## config.mk

```make
export PLATFORM = ihp-sg13g2
export DESIGN_NAME = ahb2apb_bridge
export DESIGN_NICKNAME = d
export VERILOG_FILES = /design/src/rtl/ahb_apb_pkg.sv /design/src/rtl/apb_slot_decoder.sv /design/src/rtl/ahb2apb_bridge.sv
export SDC_FILE = /design/constraint.sdc
export NUM_CORES = 1
export LEC_CHECK = 0
export BUFFER_PORTS_ARGS = -buffer_cell sg13g2_buf_4
export CORE_MARGIN = 20
export CORE_UTILIZATION = 49
export DETAILED_ROUTE_END_ITERATION = 8
export GPL_ROUTABILITY_DRIVEN = 0
export PLACE_DENSITY = 0.91
export SLEW_MARGIN = 10
export SYNTH_ARGS = -nofsm -noshare
export SYNTH_HDL_FRONTEND = slang
export SYNTH_SLANG_ARGS = --single-unit
```

## constraint.sdc

```tcl
create_clock -name HCLK -period 1.8 [get_ports HCLK]
set_clock_uncertainty 0.2 [all_clocks]
set_input_delay 0.36 -clock HCLK [delete_from_list [all_inputs] [get_ports HCLK]]
set_output_delay 0.36 -clock HCLK [all_outputs]
set_load 0.005 [all_outputs]
```

## src/rtl/ahb_apb_pkg.sv

```systemverilog
`default_nettype none
// ============================================================================
// Module   : ahb_apb_pkg
// Brief    : Shared types and constants for the AHB-Lite to APB3 bridge.
// Revision : 1.0
// ============================================================================
package ahb_apb_pkg;

    typedef enum logic [2:0] {
        ST_IDLE   = 3'd0,
        ST_WDAT   = 3'd1,
        ST_SETUP  = 3'd2,
        ST_ACCESS = 3'd3,
        ST_DONE   = 3'd4,
        ST_ERR1   = 3'd5,
        ST_ERR2   = 3'd6
    } state_t;

    localparam logic [1:0] HTRANS_IDLE   = 2'b00;
    localparam logic [1:0] HTRANS_BUSY   = 2'b01;
    localparam logic [1:0] HTRANS_NONSEQ = 2'b10;
    localparam logic [1:0] HTRANS_SEQ    = 2'b11;

    localparam logic [7:0]  DEF_APB_BASE = 8'h40;
    localparam int unsigned DEF_SLOT_LSB = 20;
    localparam int unsigned TIMER_SLOT   = 1;

endpackage
`default_nettype wire

```

## src/rtl/apb_slot_decoder.sv

```systemverilog
`default_nettype none
// ============================================================================
// Module   : apb_slot_decoder
// Brief    : Address to APB slot decode plus per-slot response muxing.
// Revision : 1.0
// ============================================================================
module apb_slot_decoder
    import ahb_apb_pkg::*;
#(
    parameter int unsigned NSLV     = 4,
    parameter logic [7:0]  APB_BASE = DEF_APB_BASE,
    parameter int unsigned SLOT_LSB = DEF_SLOT_LSB,
    localparam int unsigned IDXW    = $clog2(NSLV),
    localparam int unsigned HIW     = 32 - SLOT_LSB
) (
    input  logic [HIW-1:0]     i_addr_hi,
    output logic               o_hit,
    output logic [NSLV-1:0]    o_sel,
    output logic [IDXW-1:0]    o_idx,
    input  logic [IDXW-1:0]    i_mux_idx,
    input  logic [32*NSLV-1:0] i_prdata,
    input  logic [NSLV-1:0]    i_pready,
    input  logic [NSLV-1:0]    i_pslverr,
    output logic [31:0]        o_prdata,
    output logic               o_pready,
    output logic               o_pslverr
);

    // Full slot field spans up to bit 23 so out-of-range slots are caught.
    localparam int unsigned FW = 24 - SLOT_LSB;

    logic [FW-1:0] w_field;
    logic [31:0]   w_rdata [NSLV];

    assign w_field = i_addr_hi[FW-1:0];
    assign o_idx   = w_field[IDXW-1:0];
    assign o_hit   = (i_addr_hi[HIW-1 -: 8] == APB_BASE) && (32'(w_field) < NSLV);
    assign o_sel   = o_hit ? (NSLV'(1) << o_idx) : '0;

    for (genvar g = 0; g < NSLV; g++) begin : g_rdata
        assign w_rdata[g] = i_prdata[32*g +: 32];
    end

    assign o_prdata  = w_rdata[i_mux_idx];
    assign o_pready  = i_pready[i_mux_idx];
    assign o_pslverr = i_pslverr[i_mux_idx];

endmodule
`default_nettype wire

```

## src/rtl/ahb2apb_bridge.sv

```systemverilog
`default_nettype none
// ============================================================================
// Module   : ahb2apb_bridge
// Brief    : AHB-Lite slave to APB3 master bridge, one transfer at a time.
// Revision : 1.0
// ============================================================================
module ahb2apb_bridge
    import ahb_apb_pkg::*;
#(
    parameter int unsigned NSLV     = 4,
    parameter logic [7:0]  APB_BASE = DEF_APB_BASE,
    parameter int unsigned SLOT_LSB = DEF_SLOT_LSB,
    parameter int unsigned TIMEOUT  = 255
) (
    input  logic               HCLK,
    input  logic               HRESET,
    input  logic               HSEL,
    input  logic [31:0]        HADDR,
    input  logic [1:0]         HTRANS,
    input  logic               HWRITE,
    input  logic [2:0]         HSIZE,
    input  logic               HREADY,
    input  logic [31:0]        HWDATA,
    output logic [31:0]        HRDATA,
    output logic               HREADYOUT,
    output logic               HRESP,
    output logic [31:0]        PADDR,
    output logic [NSLV-1:0]    PSEL,
    output logic               PENABLE,
    output logic               PWRITE,
    output logic [31:0]        PWDATA,
    input  logic [32*NSLV-1:0] PRDATA,
    input  logic [NSLV-1:0]    PREADY,
    input  logic [NSLV-1:0]    PSLVERR
);

    localparam int unsigned IDXW = $clog2(NSLV);
    localparam int unsigned CNTW = (TIMEOUT > 0) ? $clog2(TIMEOUT + 1) : 1;

    state_t            r_state_q,     w_state_d;
    logic [IDXW-1:0]   r_slot_q,      w_slot_d;
    logic [NSLV-1:0]   r_sel_q,       w_sel_d;
    logic [CNTW-1:0]   r_cnt_q,       w_cnt_d;
    logic [31:0]       r_hrdata_q,    w_hrdata_d;
    logic              r_hreadyout_q, w_hreadyout_d;
    logic              r_hresp_q,     w_hresp_d;
    logic [NSLV-1:0]   r_psel_q,      w_psel_d;
    logic              r_penable_q,   w_penable_d;
    logic [31:0]       r_paddr_q,     w_paddr_d;
    logic              r_pwrite_q,    w_pwrite_d;
    logic [31:0]       r_pwdata_q,    w_pwdata_d;

    logic              w_accept;
    logic              w_hit;
    logic [NSLV-1:0]   w_dec_sel;
    logic [IDXW-1:0]   w_dec_idx;
    logic [31:0]       w_slv_rdata;
    logic              w_slv_ready;
    logic              w_slv_err;
    logic              w_unused;

    // Transfer size is irrelevant: every access is a word access.
    assign w_unused = ^{HSIZE, HADDR[1:0]};
    assign w_accept = HSEL && HREADY && ((HTRANS == HTRANS_NONSEQ) || (HTRANS == HTRANS_SEQ));

    apb_slot_decoder #(
        .NSLV     (NSLV),
        .APB_BASE (APB_BASE),
        .SLOT_LSB (SLOT_LSB)
    ) u_dec (
        .i_addr_hi (HADDR[31:SLOT_LSB]),
        .o_hit     (w_hit),
        .o_sel     (w_dec_sel),
        .o_idx     (w_dec_idx),
        .i_mux_idx (r_slot_q),
        .i_prdata  (PRDATA),
        .i_pready  (PREADY),
        .i_pslverr (PSLVERR),
        .o_prdata  (w_slv_rdata),
        .o_pready  (w_slv_ready),
        .o_pslverr (w_slv_err)
    );

    always_comb begin
        w_state_d  = r_state_q;
        w_slot_d   = r_slot_q;
        w_sel_d    = r_sel_q;
        w_cnt_d    = r_cnt_q;
        w_hrdata_d = r_hrdata_q;
        w_paddr_d  = r_paddr_q;
        w_pwrite_d = r_pwrite_q;
        w_pwdata_d = r_pwdata_q;

        case (r_state_q)
            ST_IDLE, ST_DONE, ST_ERR2: begin
                w_state_d = ST_IDLE;
                if (w_accept) begin
                    if (!w_hit) begin
                        w_state_d = ST_ERR1;
                    end else begin
                        w_state_d  = HWRITE ? ST_WDAT : ST_SETUP;
                        w_slot_d   = w_dec_idx;
                        w_sel_d    = w_dec_sel;
                        w_paddr_d  = {HADDR[31:2], 2'b00};
                        w_pwrite_d = HWRITE;
                    end
                end
            end
            ST_WDAT: begin
                w_pwdata_d = HWDATA;
                w_state_d  = ST_SETUP;
            end
            ST_SETUP: begin
                w_state_d = ST_ACCESS;
            end
            ST_ACCESS: begin
                w_cnt_d = r_cnt_q + CNTW'(1);
                if (w_slv_ready) begin
                    if (w_slv_err) begin
                        w_state_d = ST_ERR1;
                    end else begin
                        w_state_d = ST_DONE;
                        if (!r_pwrite_q) w_hrdata_d = w_slv_rdata;
                    end
                end else if ((TIMEOUT != 0) && (r_cnt_q == CNTW'(TIMEOUT))) begin
                    w_state_d = ST_ERR1;
                end
            end
            ST_ERR1: begin
                w_state_d = ST_ERR2;
            end
            default: begin
                w_state_d = ST_IDLE;
            end
        endcase

        if (w_state_d == ST_SETUP) w_cnt_d = '0;

        // Outputs are decoded from the next state so every port is a flop.
        w_hreadyout_d = (w_state_d inside {ST_IDLE, ST_DONE, ST_ERR2});
        w_hresp_d     = (w_state_d inside {ST_ERR1, ST_ERR2});
        w_psel_d      = (w_state_d inside {ST_SETUP, ST_ACCESS}) ? w_sel_d : '0;
        w_penable_d   = (w_state_d == ST_ACCESS);
    end

    always_ff @(posedge HCLK) begin
        if (HRESET) begin
            r_state_q     <= ST_IDLE;
            r_slot_q      <= '0;
            r_sel_q       <= '0;
            r_cnt_q       <= '0;
            r_hrdata_q    <= '0;
            r_hreadyout_q <= 1'b1;
            r_hresp_q     <= 1'b0;
            r_psel_q      <= '0;
            r_penable_q   <= 1'b0;
            r_paddr_q     <= '0;
            r_pwrite_q    <= 1'b0;
            r_pwdata_q    <= '0;
        end else begin
            r_state_q     <= w_state_d;
            r_slot_q      <= w_slot_d;
            r_sel_q       <= w_sel_d;
            r_cnt_q       <= w_cnt_d;
            r_hrdata_q    <= w_hrdata_d;
            r_hreadyout_q <= w_hreadyout_d;
            r_hresp_q     <= w_hresp_d;
            r_psel_q      <= w_psel_d;
            r_penable_q   <= w_penable_d;
            r_paddr_q     <= w_paddr_d;
            r_pwrite_q    <= w_pwrite_d;
            r_pwdata_q    <= w_pwdata_d;
        end
    end

    assign HRDATA    = r_hrdata_q;
    assign HREADYOUT = r_hreadyout_q;
    assign HRESP     = r_hresp_q;
    assign PADDR     = r_paddr_q;
    assign PSEL      = r_psel_q;
    assign PENABLE   = r_penable_q;
    assign PWRITE    = r_pwrite_q;
    assign PWDATA    = r_pwdata_q;

endmodule
`default_nettype wire

```

Word-level counts from Yosys, hierarchy flattened --
Index checks and enable logic that the tools add are counted.
Cells by class: equal/unequal tests 15, $lt $le $gt $ge 3, reduce and logical (&&, ||, !) cells 14, add/sub/neg operators 1, muxes and demuxes 17, shifts and indexed selects 1, bitwise logic cells 4
Operators with widths (count):
- $bmux W32 S2 | 1
- $mux W32 | 2
- $eq A3 B3 Y1 const B | 6
- $pmux W3 S5 | 1
- $eq A3 B2 Y1 const B | 4
- $mux W3 | 4
- $mux W4 | 3
- $add A8 B1 Y8 const B | 1
- $eq A8 B7 Y1 const B | 1
- $eq A8 B8 Y1 const B | 1
- $logic_not A3 Y1 | 2
- $bmux W1 S2 | 2
- $eq A2 B2 Y1 const B | 2
- $lt A4 B3 Y1 const B | 1
- $reduce_and A4 Y1 | 1
- $reduce_bool A2 Y1 | 2
- $reduce_or A2 Y1 | 2
- $shl A1 B2 Y4 const A | 1
- $eq A3 B1 Y1 const B | 1
- $ge A3 B3 Y1 const B | 1
- $logic_and A1 B1 Y1 | 3
- $lt A2 B3 Y1 const B | 1
- $mux W1 | 3
- $not A1 Y1 | 3
- 6 further kinds | 6
Word-level totals: input bits 210, word-level logic and storage cells 67, output and inout port bits 104, register bits 119

Depth between registers and ports, before layout --
Gate-level depths: netlist of the first run.
word-level depth 9, gate-level depth with buffers 9, mapped depth without buffers 5

Hierarchy --
Synthesis of the first run repeated with hierarchy kept, for this count alone.
Second synthesis, totals: cell total of the unflattened synthesis 595, area total of the unflattened synthesis 10904.5 um^2
By module, submodules not included:
- ahb2apb_bridge | cells each 539, area an instance 9356.9 um^2, sequential area each 5829.7 um^2, times used 1
- apb_slot_decoder | cells each 56, area an instance 1547.7 um^2, sequential area each 0.0 um^2, times used 1

Least setup slack after synthesis of the first run --
Ideal clock, no wire load.
path type input to register, start point input port HADDR[31], end point register r_psel_q[1], in the netlist PSEL[1], stages on the path 7, required time 1.468 ns, slack 0.308 ns, arrival 1.161 ns, library setup time 0.132 ns, buffers on the path 2, path through nor4_2 > and3_1 > buf_2 > and2_1 > buf_8 > mux2_1 > nor3_1
Between the ends: word-level cells in the longest chain between the ends 9, elaborated cells between the ends (all ways) 13, classes of those cells 3 x eq/ne; 6 x mux; 1 x bitwise; 3 x reduce/logical
Ends and longest elaborated chain:
- start: declaration | line ahb2apb_bridge.sv:18 | input logic [31:0] HADDR,
- $eq A8 B7 Y1 * | line apb_slot_decoder.sv:37 | assign o_hit = (i_addr_hi[HIW-1 -: 8] == APB_BASE) && (32'(w_field) < NSLV);
- $logic_and A1 B1 Y1 * | line apb_slot_decoder.sv:37
- $mux W3 | line ahb2apb_bridge.sv:98 | if (!w_hit) begin
- $mux W3 | line ahb2apb_bridge.sv:97 | if (w_accept) begin
- $pmux W3 S5 | line ahb2apb_bridge.sv:94 | case (r_state_q)
- $eq A3 B2 Y1 | line ahb2apb_bridge.sv:142 | w_psel_d = (w_state_d inside {ST_SETUP, ST_ACCESS}) ? w_sel_d : '0;
- $reduce_bool A2 Y1 | line ahb2apb_bridge.sv:142
- $not A1 Y1 (no line)
- $reduce_or A2 Y1 (no line)
- end signal: assignment | line ahb2apb_bridge.sv:168 | r_psel_q <= w_psel_d;
- end: declaration | line ahb2apb_bridge.sv:47 | logic [NSLV-1:0] r_psel_q, w_psel_d;
Every way passes the cells marked *; elsewhere a longest branch is shown, timed or not. A chain may end at the register's enable or synchronous reset.

Worst setup path after layout of the first run --
start point register r_slot_q[0], end point register r_hrdata_q[8], in the netlist HRDATA[8]
Between the ends: word-level cells in the longest chain between the ends 4, elaborated cells between the ends (all ways) 10, classes of those cells 7 x mux; 2 x bitwise; 1 x reduce/logical
Ends and longest elaborated chain:
- start: declaration | line ahb2apb_bridge.sv:41 | logic [IDXW-1:0] r_slot_q, w_slot_d;
- start signal: assignment | line ahb2apb_bridge.sv:162 | r_slot_q <= w_slot_d;
- $bmux W1 S2 or $not A2 Y3 (tied branches) | line apb_slot_decoder.sv:46, apb_slot_decoder.sv:44
- $mux W1 (implied by the code) or $bmux W32 S2 (tied branches) | line apb_slot_decoder.sv:46, apb_slot_decoder.sv:44
- $not A1 Y1 (no line) or $mux W32 (tied branches)
- $reduce_and A4 Y1 (no line) or $mux W32 (tied branches)
- end signal: assignment | line ahb2apb_bridge.sv:165 | r_hrdata_q <= w_hrdata_d;
- end: declaration | line ahb2apb_bridge.sv:44 | logic [31:0] r_hrdata_q, w_hrdata_d;
Several ways; a longest one is shown, not always the timed one. The select of a mux whose other input is x is not followed.

==> results of run 1 <==
## registers in the layout (all words and copies together), names as in the netlist
| name | count |
|---|---|
| r_cnt_q | 8 |
| PWRITE | 1 |
| r_sel_q | 4 |
| PENABLE | 1 |
| PSEL | 4 |
| r_slot_q | 1 |
| HREADYOUT | 1 |
| r_state_q | 3 |
| PWDATA | 32 |
| HRDATA | 32 |
| PADDR | 29 |
| HRESP | 1 |
## layout make-up
cell class,count,area (um^2)
fillers,684,2880
clock inverters,11,59.9
inverters,5,27.2
multi-input cells,394,4660
flip-flops and latches,117,5730
clock buffers,49,1500
tie cells,119,864
repair buffers,417,5790
## critical path, delay by kind of cell (launching register included)
kind,cells,cell delay [ps]
AO/OA/AOI/OAI,1,110
buffers and inverters,1,220
flip-flops,1,300
AND/OR/NAND/NOR,3,420
multiplexers,1,290
## placed cells by master, fill, tap and decap left out, drive strengths merged
| master | synthesis | layout |
|---|---|---|
| tiehi | 1 | 117 |
| nor4 | 3 | 3 |
| xnor2 | 2 | 2 |
| o21ai | 2 | 2 |
| nand2b | 9 | 9 |
| a21oi | 90 | 90 |
| nor2 | 18 | 18 |
| and4 | 2 | 2 |
| nand4 | 2 | 2 |
| mux2 | 5 | 5 |
| nand2 | 181 | 181 |
| nor2b | 5 | 5 |
| buf | 47 | 414 |
| and2 | 14 | 14 |
| dfrbpq | 117 | 117 |
| inv | 5 | 16 |
| tielo | 1 | 2 |
| nand3 | 6 | 6 |
| a22oi | 1 | 1 |
| dlygate4sd3 | 0 | 52 |
| a21o | 4 | 4 |
| xor2 | 6 | 6 |
| mux4 | 34 | 34 |
| and3 | 1 | 1 |
| nand3b | 1 | 1 |
| nor3 | 8 | 8 |
## worst paths after layout
check	startpoint	to	slack (ps)	cells past startpoint
min reg2reg	PADDR[28]	PADDR[28]	70	1
min	HADDR[20]	r_slot_q[0]	30	3
max reg2reg	r_slot_q[0]	HRDATA[8]	130	6
max	r_slot_q[0]	HRDATA[8]	130	6
## metal layers
| layer | global-route usage (%) | wire (um) |
|---|---|---|
| Metal2 | 37.7 | 21400 |
| Metal3 | 17.1 | 13100 |
| Metal4 | 0.408 | 1240 |
| Metal5 | 0 | 28 |
## repair_timing
action                                  CTS  global route
hold endpoints to repair                 54             0
endpoints found under the setup margin    1             2
gates resized for setup                   1             1
hold buffers                             52             0
## per-stage QoR
stage	instances	instance area [um^2]	setup slack, ps
finish	1112	18600	133
global route	1112	18600	21.5
floorplan	682	11900	308
global placement	1000	16200	140
CTS	1112	18600	127
detailed placement	1000	16200	110
## report_power, final
group / internal [mW] / switching, mW / total [mW]
Clock: 2.65 / 1.08 / 3.73
Combinational: 0.362 / 0.209 / 0.572
Sequential: 3.57 / 0.0161 / 3.58
## cell families after synthesis
logic type      count (synthesis)
compound gates                 97
xor+xnor                        8
buf+inv                        52
flops                         117
mux                            39
other cells                     2
simple gates                  250
==> impl_metrics.json, run 1 <==
{
  "status": "finished, violations left",
  "violations": "fanout limit",
  "critPathArrivalTime_ps": 1690,
  "taps": 0,
  "seq_area_frac_synth_pct": 52.0,
  "fp.dieW_um": 190,
  "synth_compound_gate_area_share_pct": 9.22,
  "via_count": 6047,
  "synth_common_cells": "nand2_1 (149), dfrbpq_1 (117), a21oi_1 (68), mux4_1 (34), nand2_2 (32)",
  "yosysMostFrequentCell": "nand2_1",
  "grt_pass1_wl_mm": 52.2,
  "die_h_um": 190,
  "root_buffer": "buf_8",
  "first_iter_violations": 483,
  "grt_util_all_layers_pct": 13.2,
  "synth_cell_type_count": 36,
  "core-area_um2": 21500,
  "critical_path.endpoint_type": "flop",
  "start_util_pct": 51.2,
  "rows": 38,
  "startpoint_type": "flop",
  "cp_max_fo": 8,
  "grt_max_degree": 17,
  "cap_violations": 0,
  "final_core_util_pct": 86.6,
  "synth_top_area_share_pct": 52.0,
  "final.min_clock_period_ps": 1670,
  "overflow": 0,
  "route.detailed.drc": 0,
  "synth_top_area_cell": "dfrbpq_1",
  "clock_sinks": 117,
  "syn_avg_cell_area_um2": 19.5,
  "power_density_nw_per_um2": 423,
  "critPathSlowestCell": "dfrbpq_1",
  "synthSimpleGateAreaFrac_pct": 19.4,
  "drive_above_1_share_pct": 39.8,
  "finalSetupViolCount": 0,
  "pin_count": 314,
  "relSlewSlack_pct": 89.2,
  "clk_pin_slew_ps": 20,
  "synthMuxAreaShare_pct": 12.6,
  "worstSetupPathType": "flop to flop",
  "finalHoldWorstSlack_ps": 31.3,
  "cts_max_level": 5,
  "cts_setup_buffers": 0,
  "fin_nets": 1313,
  "holdCritPathClass": "input pin to flop",
  "crit_chain": "mux4_1, nor3_2, and2_1, buf_1, nand2_1, a21oi_1",
  "synth_comb_area_leader": "simple AND/OR/NAND/NOR gates",
  "ys_warn_count": 1,
  "rsz0062_at_grt": "no",
  "port-buffer-count": 305,
  "synth_cells": 565,
  "vias_per_cell": 5.44,
  "wirelength_mm": 35.8,
  "antenna_cells": 0,
  "wl_per_cell_um": 32.2,
  "slowest_delay_ps": 300,
  "syn-cell-area_um2": 11000,
  "synth-xor-area-share_pct": 1.05,
  "ant_nets": 0,
  "power.leakage_nw": 386,
  "area_delta_synth_final_pct": 69.2,
  "drv_fanout": 1,
  "synthTopCellsByArea": "dfrbpq_1 (52%), mux4_1 (12%), nand2_1 (9.8%)",
  "insertion_delay_ps": 360,
  "fin_crit_sh_pct": 92.6,
  "power.total_mw": 7.88,
  "die_area_um2": 36100,
  "ys_ff_latch": 117,
  "dp_hpwl_mm": 26.2,
  "setup_tns_ps": 0,
  "cts_buffer_depth": 3,
  "antenna_found_initial": 0,
  "dr.pass1.iters": 5,
  "first_global_vias": 6306,
  "required_ps": 1820,
  "cts_made_buffers": 49,
  "report.final.slew_viol_count": 0,
  "synth_ff_type": "dfrbpq_1",
  "hold_viol": 0,
  "tightest_slew_ps": 271,
  "ir_drop_mv": 11.5,
  "tritoncts": "built",
  "fmax_ghz": 0.600
}
No activity file was read; power rests on OpenSTA's default activity.
==> run 2: changes to the inputs <==
==> constraint.sdc (replaced) <==
create_clock -name HCLK -period 1.9 [get_ports HCLK]
set_clock_uncertainty 0.2 [all_clocks]
set_input_delay 0.38 -clock HCLK [delete_from_list [all_inputs] [get_ports HCLK]]
set_output_delay 0.38 -clock HCLK [all_outputs]
set_load 0.005 [all_outputs]
==> run 2 against run 1 <==
Effect of this change:
- the flow still finishes with violations (fanout limit)
- utilization is 0.20 points lower
- critical path depth down 3
- sequential power decreased by 5%
- worst hold slack worse by 11 ps
- wire length up 0.21%
- sequential share of layout area rose by 0.072 points
- cell count rose by 0.45%
- combinational power decreased by 6.1%
- setup slack better by 54 ps
- global-route usage is essentially flat
- register-to-register slack gained 110 ps
- power down 5.2%
- highest routed layer is now Metal4
==> impl_metrics.json, run 2 (synthesis results as in run 1) <==
{
  "cts_setup_buffers": 0,
  "dp.cells": 1007,
  "report.final.slew_viol_count": 0,
  "grt_max_degree": 17,
  "root_buffer": "buf_8",
  "cts_max_level": 5,
  "setup_tns_ps": 0,
  "violations": "fanout limit",
  "cap_violations": 0,
  "insertion_delay_ps": 360,
  "antenna_cells": 0,
  "power.leakage_nw": 387,
  "wl_metal2_mm": 21.1,
  "clock_sinks": 117,
  "finalHoldWorstSlack_ps": 20.4,
  "first_global_vias": 6275,
  "critical_path.endpoint_type": "output port",
  "wl_per_cell_um": 32.1,
  "tightest_slew_ps": 398,
  "critPathArrivalTime_ps": 1130,
  "wirelength_mm": 35.9,
  "die_area_um2": 36100,
  "holdCritPathClass": "input pin to flop",
  "vias_per_cell": 5.45,
  "power.total_mw": 7.47,
  "overflow": 0,
  "finalSetupViolCount": 0,
  "final_common_cell": "buf_4",
  "cts_buffer_depth": 3,
  "power_density_nw_per_um2": 402,
  "rows": 38,
  "wl_metal3_mm": 13.2,
  "dp_hpwl_mm": 26.2,
  "cp_max_fo": 8,
  "drv_fanout": 1,
  "fmax_ghz": 0.584,
  "fin_crit_sh_pct": 90.2,
  "placed_cell_area_um2": 16200,
  "final.min_clock_period_ps": 1710,
  "status": "finished, violations left",
  "drive_above_1_share_pct": 38.7,
  "clk_pin_slew_ps": 20,
  "dr.pass1.iters": 4,
  "taps": 0,
  "final_cell_mix": "buf_4 (306), nand2_1 (149), dfrbpq_1 (117), tiehi (117), a21oi_1 (68)",
  "fp.dieW_um": 190,
  "metal4WireLength_mm": 1.58,
  "ant_nets": 0,
  "die_h_um": 190,
  "area_delta_synth_final_pct": 68.8,
  "core-area_um2": 21500,
  "worstSetupPathType": "flop to output port",
  "relSlewSlack_pct": 84.1,
  "startpoint_type": "flop",
  "grt_util_all_layers_pct": 13.1,
  "start_util_pct": 51.2,
  "fin_nets": 1318,
  "ir_drop_mv": 6.84,
  "pin_count": 314,
  "cts_made_buffers": 49,
  "required_ps": 1320,
  "port-buffer-count": 305,
  "fin_area_um2": 18600,
  "via_count": 6089,
  "rsz0062_at_grt": "no",
  "grt_pass1_wl_mm": 51.8,
  "antenna_found_initial": 0,
  "layout.cells.non_filler": 1117,
  "route.detailed.drc": 0,
  "hold_viol": 0,
  "tritoncts": "built",
  "first_iter_violations": 460
}
-- run 2: cell types whose count changed in the layout (fill, tap and decap cells not counted), sizes merged --
cell,change
dlygate4sd3,-2
buf,+7
-- run 2: worst paths after layout --
path / start / end / slack [ps] / depth (start not counted)
setup / recovery: r_slot_q[0] / PADDR[20] / 190 / 3
hold reg to reg: PADDR[23] / PADDR[23] / 70 / 1
setup reg to reg: r_state_q[0] / PWDATA[16] / 240 / 6
hold / removal: HWRITE / PWRITE / 20 / 3
-- run 2: metal layers --
layer   global-route usage [%]  part of all wire (%)
Metal2                    37.0                    59
Metal4                    1.01                   4.4
Metal5                       0                     0
Metal3                    16.9                    37
-- run 2: cell type report --
| type | instances | area, um^2 |
|---|---|---|
| clock inverter | 11 | 59.9 |
| fill | 666 | 2920 |
| tie | 119 | 864 |
| clock buffer | 49 | 1500 |
| inverter | 5 | 27.2 |
| multi-input combinational | 394 | 4660 |
| sequential | 117 | 5730 |
| timing repair buffer | 422 | 5750 |
-- run 2: per-stage QoR --
step / utilization [%] / worst slack (ps)
4_1_cts: 86.3 / 45.2
6_report: 86.4 / 187
5_1_grt: 86.4 / 122
3_5_place_dp: 75.4 / 76.0
3_3_place_gp: 75.4 / 146
2_1_floorplan: - / 388
-- run 2: report_power, final --
group | switching, mW | internal (mW) | total, mW
clock network | 1.03 | 2.51 | 3.54
registers | 0.0145 | 3.38 | 3.39
logic | 0.198 | 0.339 | 0.537
total | 1.24 | 6.23 | 7.47
-- run 2: repair_timing --
item / in CTS / in global routing
hold buffers: 49 / 1
gates resized for setup: 0 / 1
endpoints found under the setup margin: 0 / 1
hold endpoints to repair: 48 / 1
-- run 2: worst max-delay path: stages, from the launching register on --
cell      delay, ps
dfrbpq_1        230
buf_2           170
buf_2           220
buf_4           150
==> run 3: changes to the inputs <==
--- a/config.mk
+++ b/config.mk
@@ -5,7 +5,7 @@
 export SDC_FILE = /design/constraint.sdc
 export NUM_CORES = 1
 export LEC_CHECK = 0
-export BUFFER_PORTS_ARGS = -buffer_cell sg13g2_buf_4
+export BUFFER_PORTS_ARGS = -buffer_cell sg13g2_buf_2
 export CORE_MARGIN = 20
 export CORE_UTILIZATION = 49
 export DETAILED_ROUTE_END_ITERATION = 8
==> run 3 against run 2 <==
Effect of this change:
- the run still ends with fanout limit unresolved
- worst hold slack worse by 0.50 ps
- setup slack lost 98 ps
- maximum frequency fell by 5.4%
- cell count decreased by 0.90%
- sequential cell count did not move
- critical path type unchanged
- largest power group unchanged
==> impl_metrics.json, run 3 (synthesis results as in run 1) <==
{
  "status": "finished, violations left",
  "violations": "fanout limit",
  "clock_sinks": 117,
  "cts_max_level": 5,
  "p_seq_share_pct": 46.4,
  "cp_max_fo": 8,
  "critPathArrivalTime_ps": 1230,
  "dp.cells": 999,
  "port-buffer-count": 305,
  "final.min_clock_period_ps": 1810,
  "grt_util_all_layers_pct": 12.0,
  "power.share.clock_pct": 47.8,
  "fmax_ghz": 0.552,
  "fin_nets": 1308,
  "endpoint": "PADDR[20]",
  "fin_crit_sh_pct": 95.3,
  "worst_r2r_startpoint": "r_state_q[0]",
  "insertion_delay_ps": 360,
  "relSlewSlack_pct": 83.1,
  "pin_count": 314,
  "tritoncts": "built",
  "report.final.slew_viol_count": 0,
  "setup_tns_ps": 0,
  "fin_area_um2": 16900,
  "cts_made_buffers": 49,
  "dr.pass1.iters": 5,
  "grt_max_degree": 17,
  "holdCritPathClass": "input pin to flop",
  "drv_fanout": 1,
  "r2r_end": "PWDATA[12]",
  "wirelength_mm": 33.1,
  "clk_pin_slew_ps": 20,
  "area_delta_synth_final_pct": 53.0,
  "first_global_vias": 6062,
  "die_h_um": 190,
  "final_common_cell": "buf_2",
  "taps": 0,
  "die_area_um2": 36100,
  "required_ps": 1320,
  "cp-startpoint": "r_slot_q[0]",
  "worstRegToRegCells": 5,
  "holdPathStages": 3,
  "critical_path.endpoint_type": "output port",
  "root_buffer": "buf_8",
  "switching_power_mw": 1.19,
  "fp.dieW_um": 190,
  "antenna_cells": 0,
  "worstSetupPathType": "flop to output port",
  "power_density_nw_per_um2": 434,
  "first_iter_violations": 480,
  "core-area_um2": 21500,
  "rsz0062_at_grt": "no",
  "p_int_mw": 6.12,
  "layout.cells.non_filler": 1107,
  "multi_input_area_um2": 4660,
  "via_count": 5955,
  "grt_pass1_wl_mm": 47.9,
  "ant_nets": 0,
  "dp_hpwl_mm": 25.2,
  "finalHoldWorstSlack_ps": 19.9,
  "cap_violations": 0,
  "placed_cell_area_um2": 14500,
  "ir_drop_mv": 13.2,
  "final_cell_mix": "buf_2 (309), nand2_1 (149), dfrbpq_1 (117), tiehi (117), a21oi_1 (68)",
  "route.detailed.drc": 0,
  "overflow": 0,
  "swShare_pct": 16.2,
  "fill_cells": 814,
  "hold_viol": 0,
  "finalSetupViolCount": 0,
  "ff_latch_area_um2": 5730,
  "cts_setup_buffers": 0,
  "pwr-share-comb_pct": 5.8,
  "start_util_pct": 51.2,
  "tightest_slew_ps": 424,
  "antenna_found_initial": 0,
  "vias_per_cell": 5.38,
  "cts_buffer_depth": 3,
  "power.leakage_nw": 447,
  "drive_above_1_share_pct": 38.9,
  "r2r_slack_ps": 220,
  "wl_per_cell_um": 29.9,
  "startpoint_type": "flop",
  "rows": 38
}
-- run 3: stage by stage --
step	worst slack [ps]	utilization [%]	power, mW
after floorplan	388	-	3.56
after global placement	191	67.4	3.75
after detailed placement	149	67.4	3.76
after CTS	63.7	78.2	7.30
after global routing	11.3	78.3	7.49
final	88.6	78.3	7.31
-- run 3: per-layer routing --
layer | up-vias | part of all wire [%] | global-route usage [%] | wire length, um
Metal3 | 218 | 36 | 15.5 | 12100
Metal4 | 0 | 4.8 | 0.841 | 1580
Metal1 | 3013 | - | - | -
Metal5 | - | 0 | 0 | 0
Metal2 | 2724 | 59 | 34.0 | 19500
-- run 3: cell type report --
| cell class | instances | area share, % |
|---|---|---|
| Clock buffer | 49 | 8.92 |
| Clock inverter | 11 | 0.355 |
| Inverter | 5 | 0.161 |
| Multi-Input combinational cell | 394 | 27.6 |
| Sequential cell | 117 | 34.0 |
| Tie cell | 119 | 5.12 |
| Timing Repair Buffer | 412 | 23.8 |
-- run 3: worst min-delay path by stage --
stage / endpoint / slack, ps / from
finish: PWDATA[31] / 20 / HWDATA[31]
global route: PADDR[21] / 0.3 / HADDR[21]
CTS: PWDATA[30] / 1 / HWDATA[30]
detailed placement: PADDR[31] / 60 / PADDR[31]
global placement: PADDR[23] / 60 / PADDR[23]
floorplan: PADDR[22] / 60 / PADDR[22]
-- run 3: repair_timing --
action                                  4_1_cts  5_1_grt
endpoints found under the hold margin        46        2
endpoints found under the setup margin        1        0
gates resized for setup                       1        0
hold buffers                                 46        2
-- run 3: power by group through the flow --
stage / combinational (mW) / clock [mW] / sequential (mW)
floorplan: 0.141 / 0 / 3.42
global placement: 0.329 / 0 / 3.42
detailed placement: 0.342 / 0 / 3.42
CTS: 0.404 / 3.51 / 3.39
global route: 0.453 / 3.65 / 3.39
finish: 0.422 / 3.49 / 3.39
-- run 3: critical path, cell delays in order (launching register included) --
cell	delay, ps
dfrbpq_1	320
buf_2	250
buf_2	190
buf_2	110
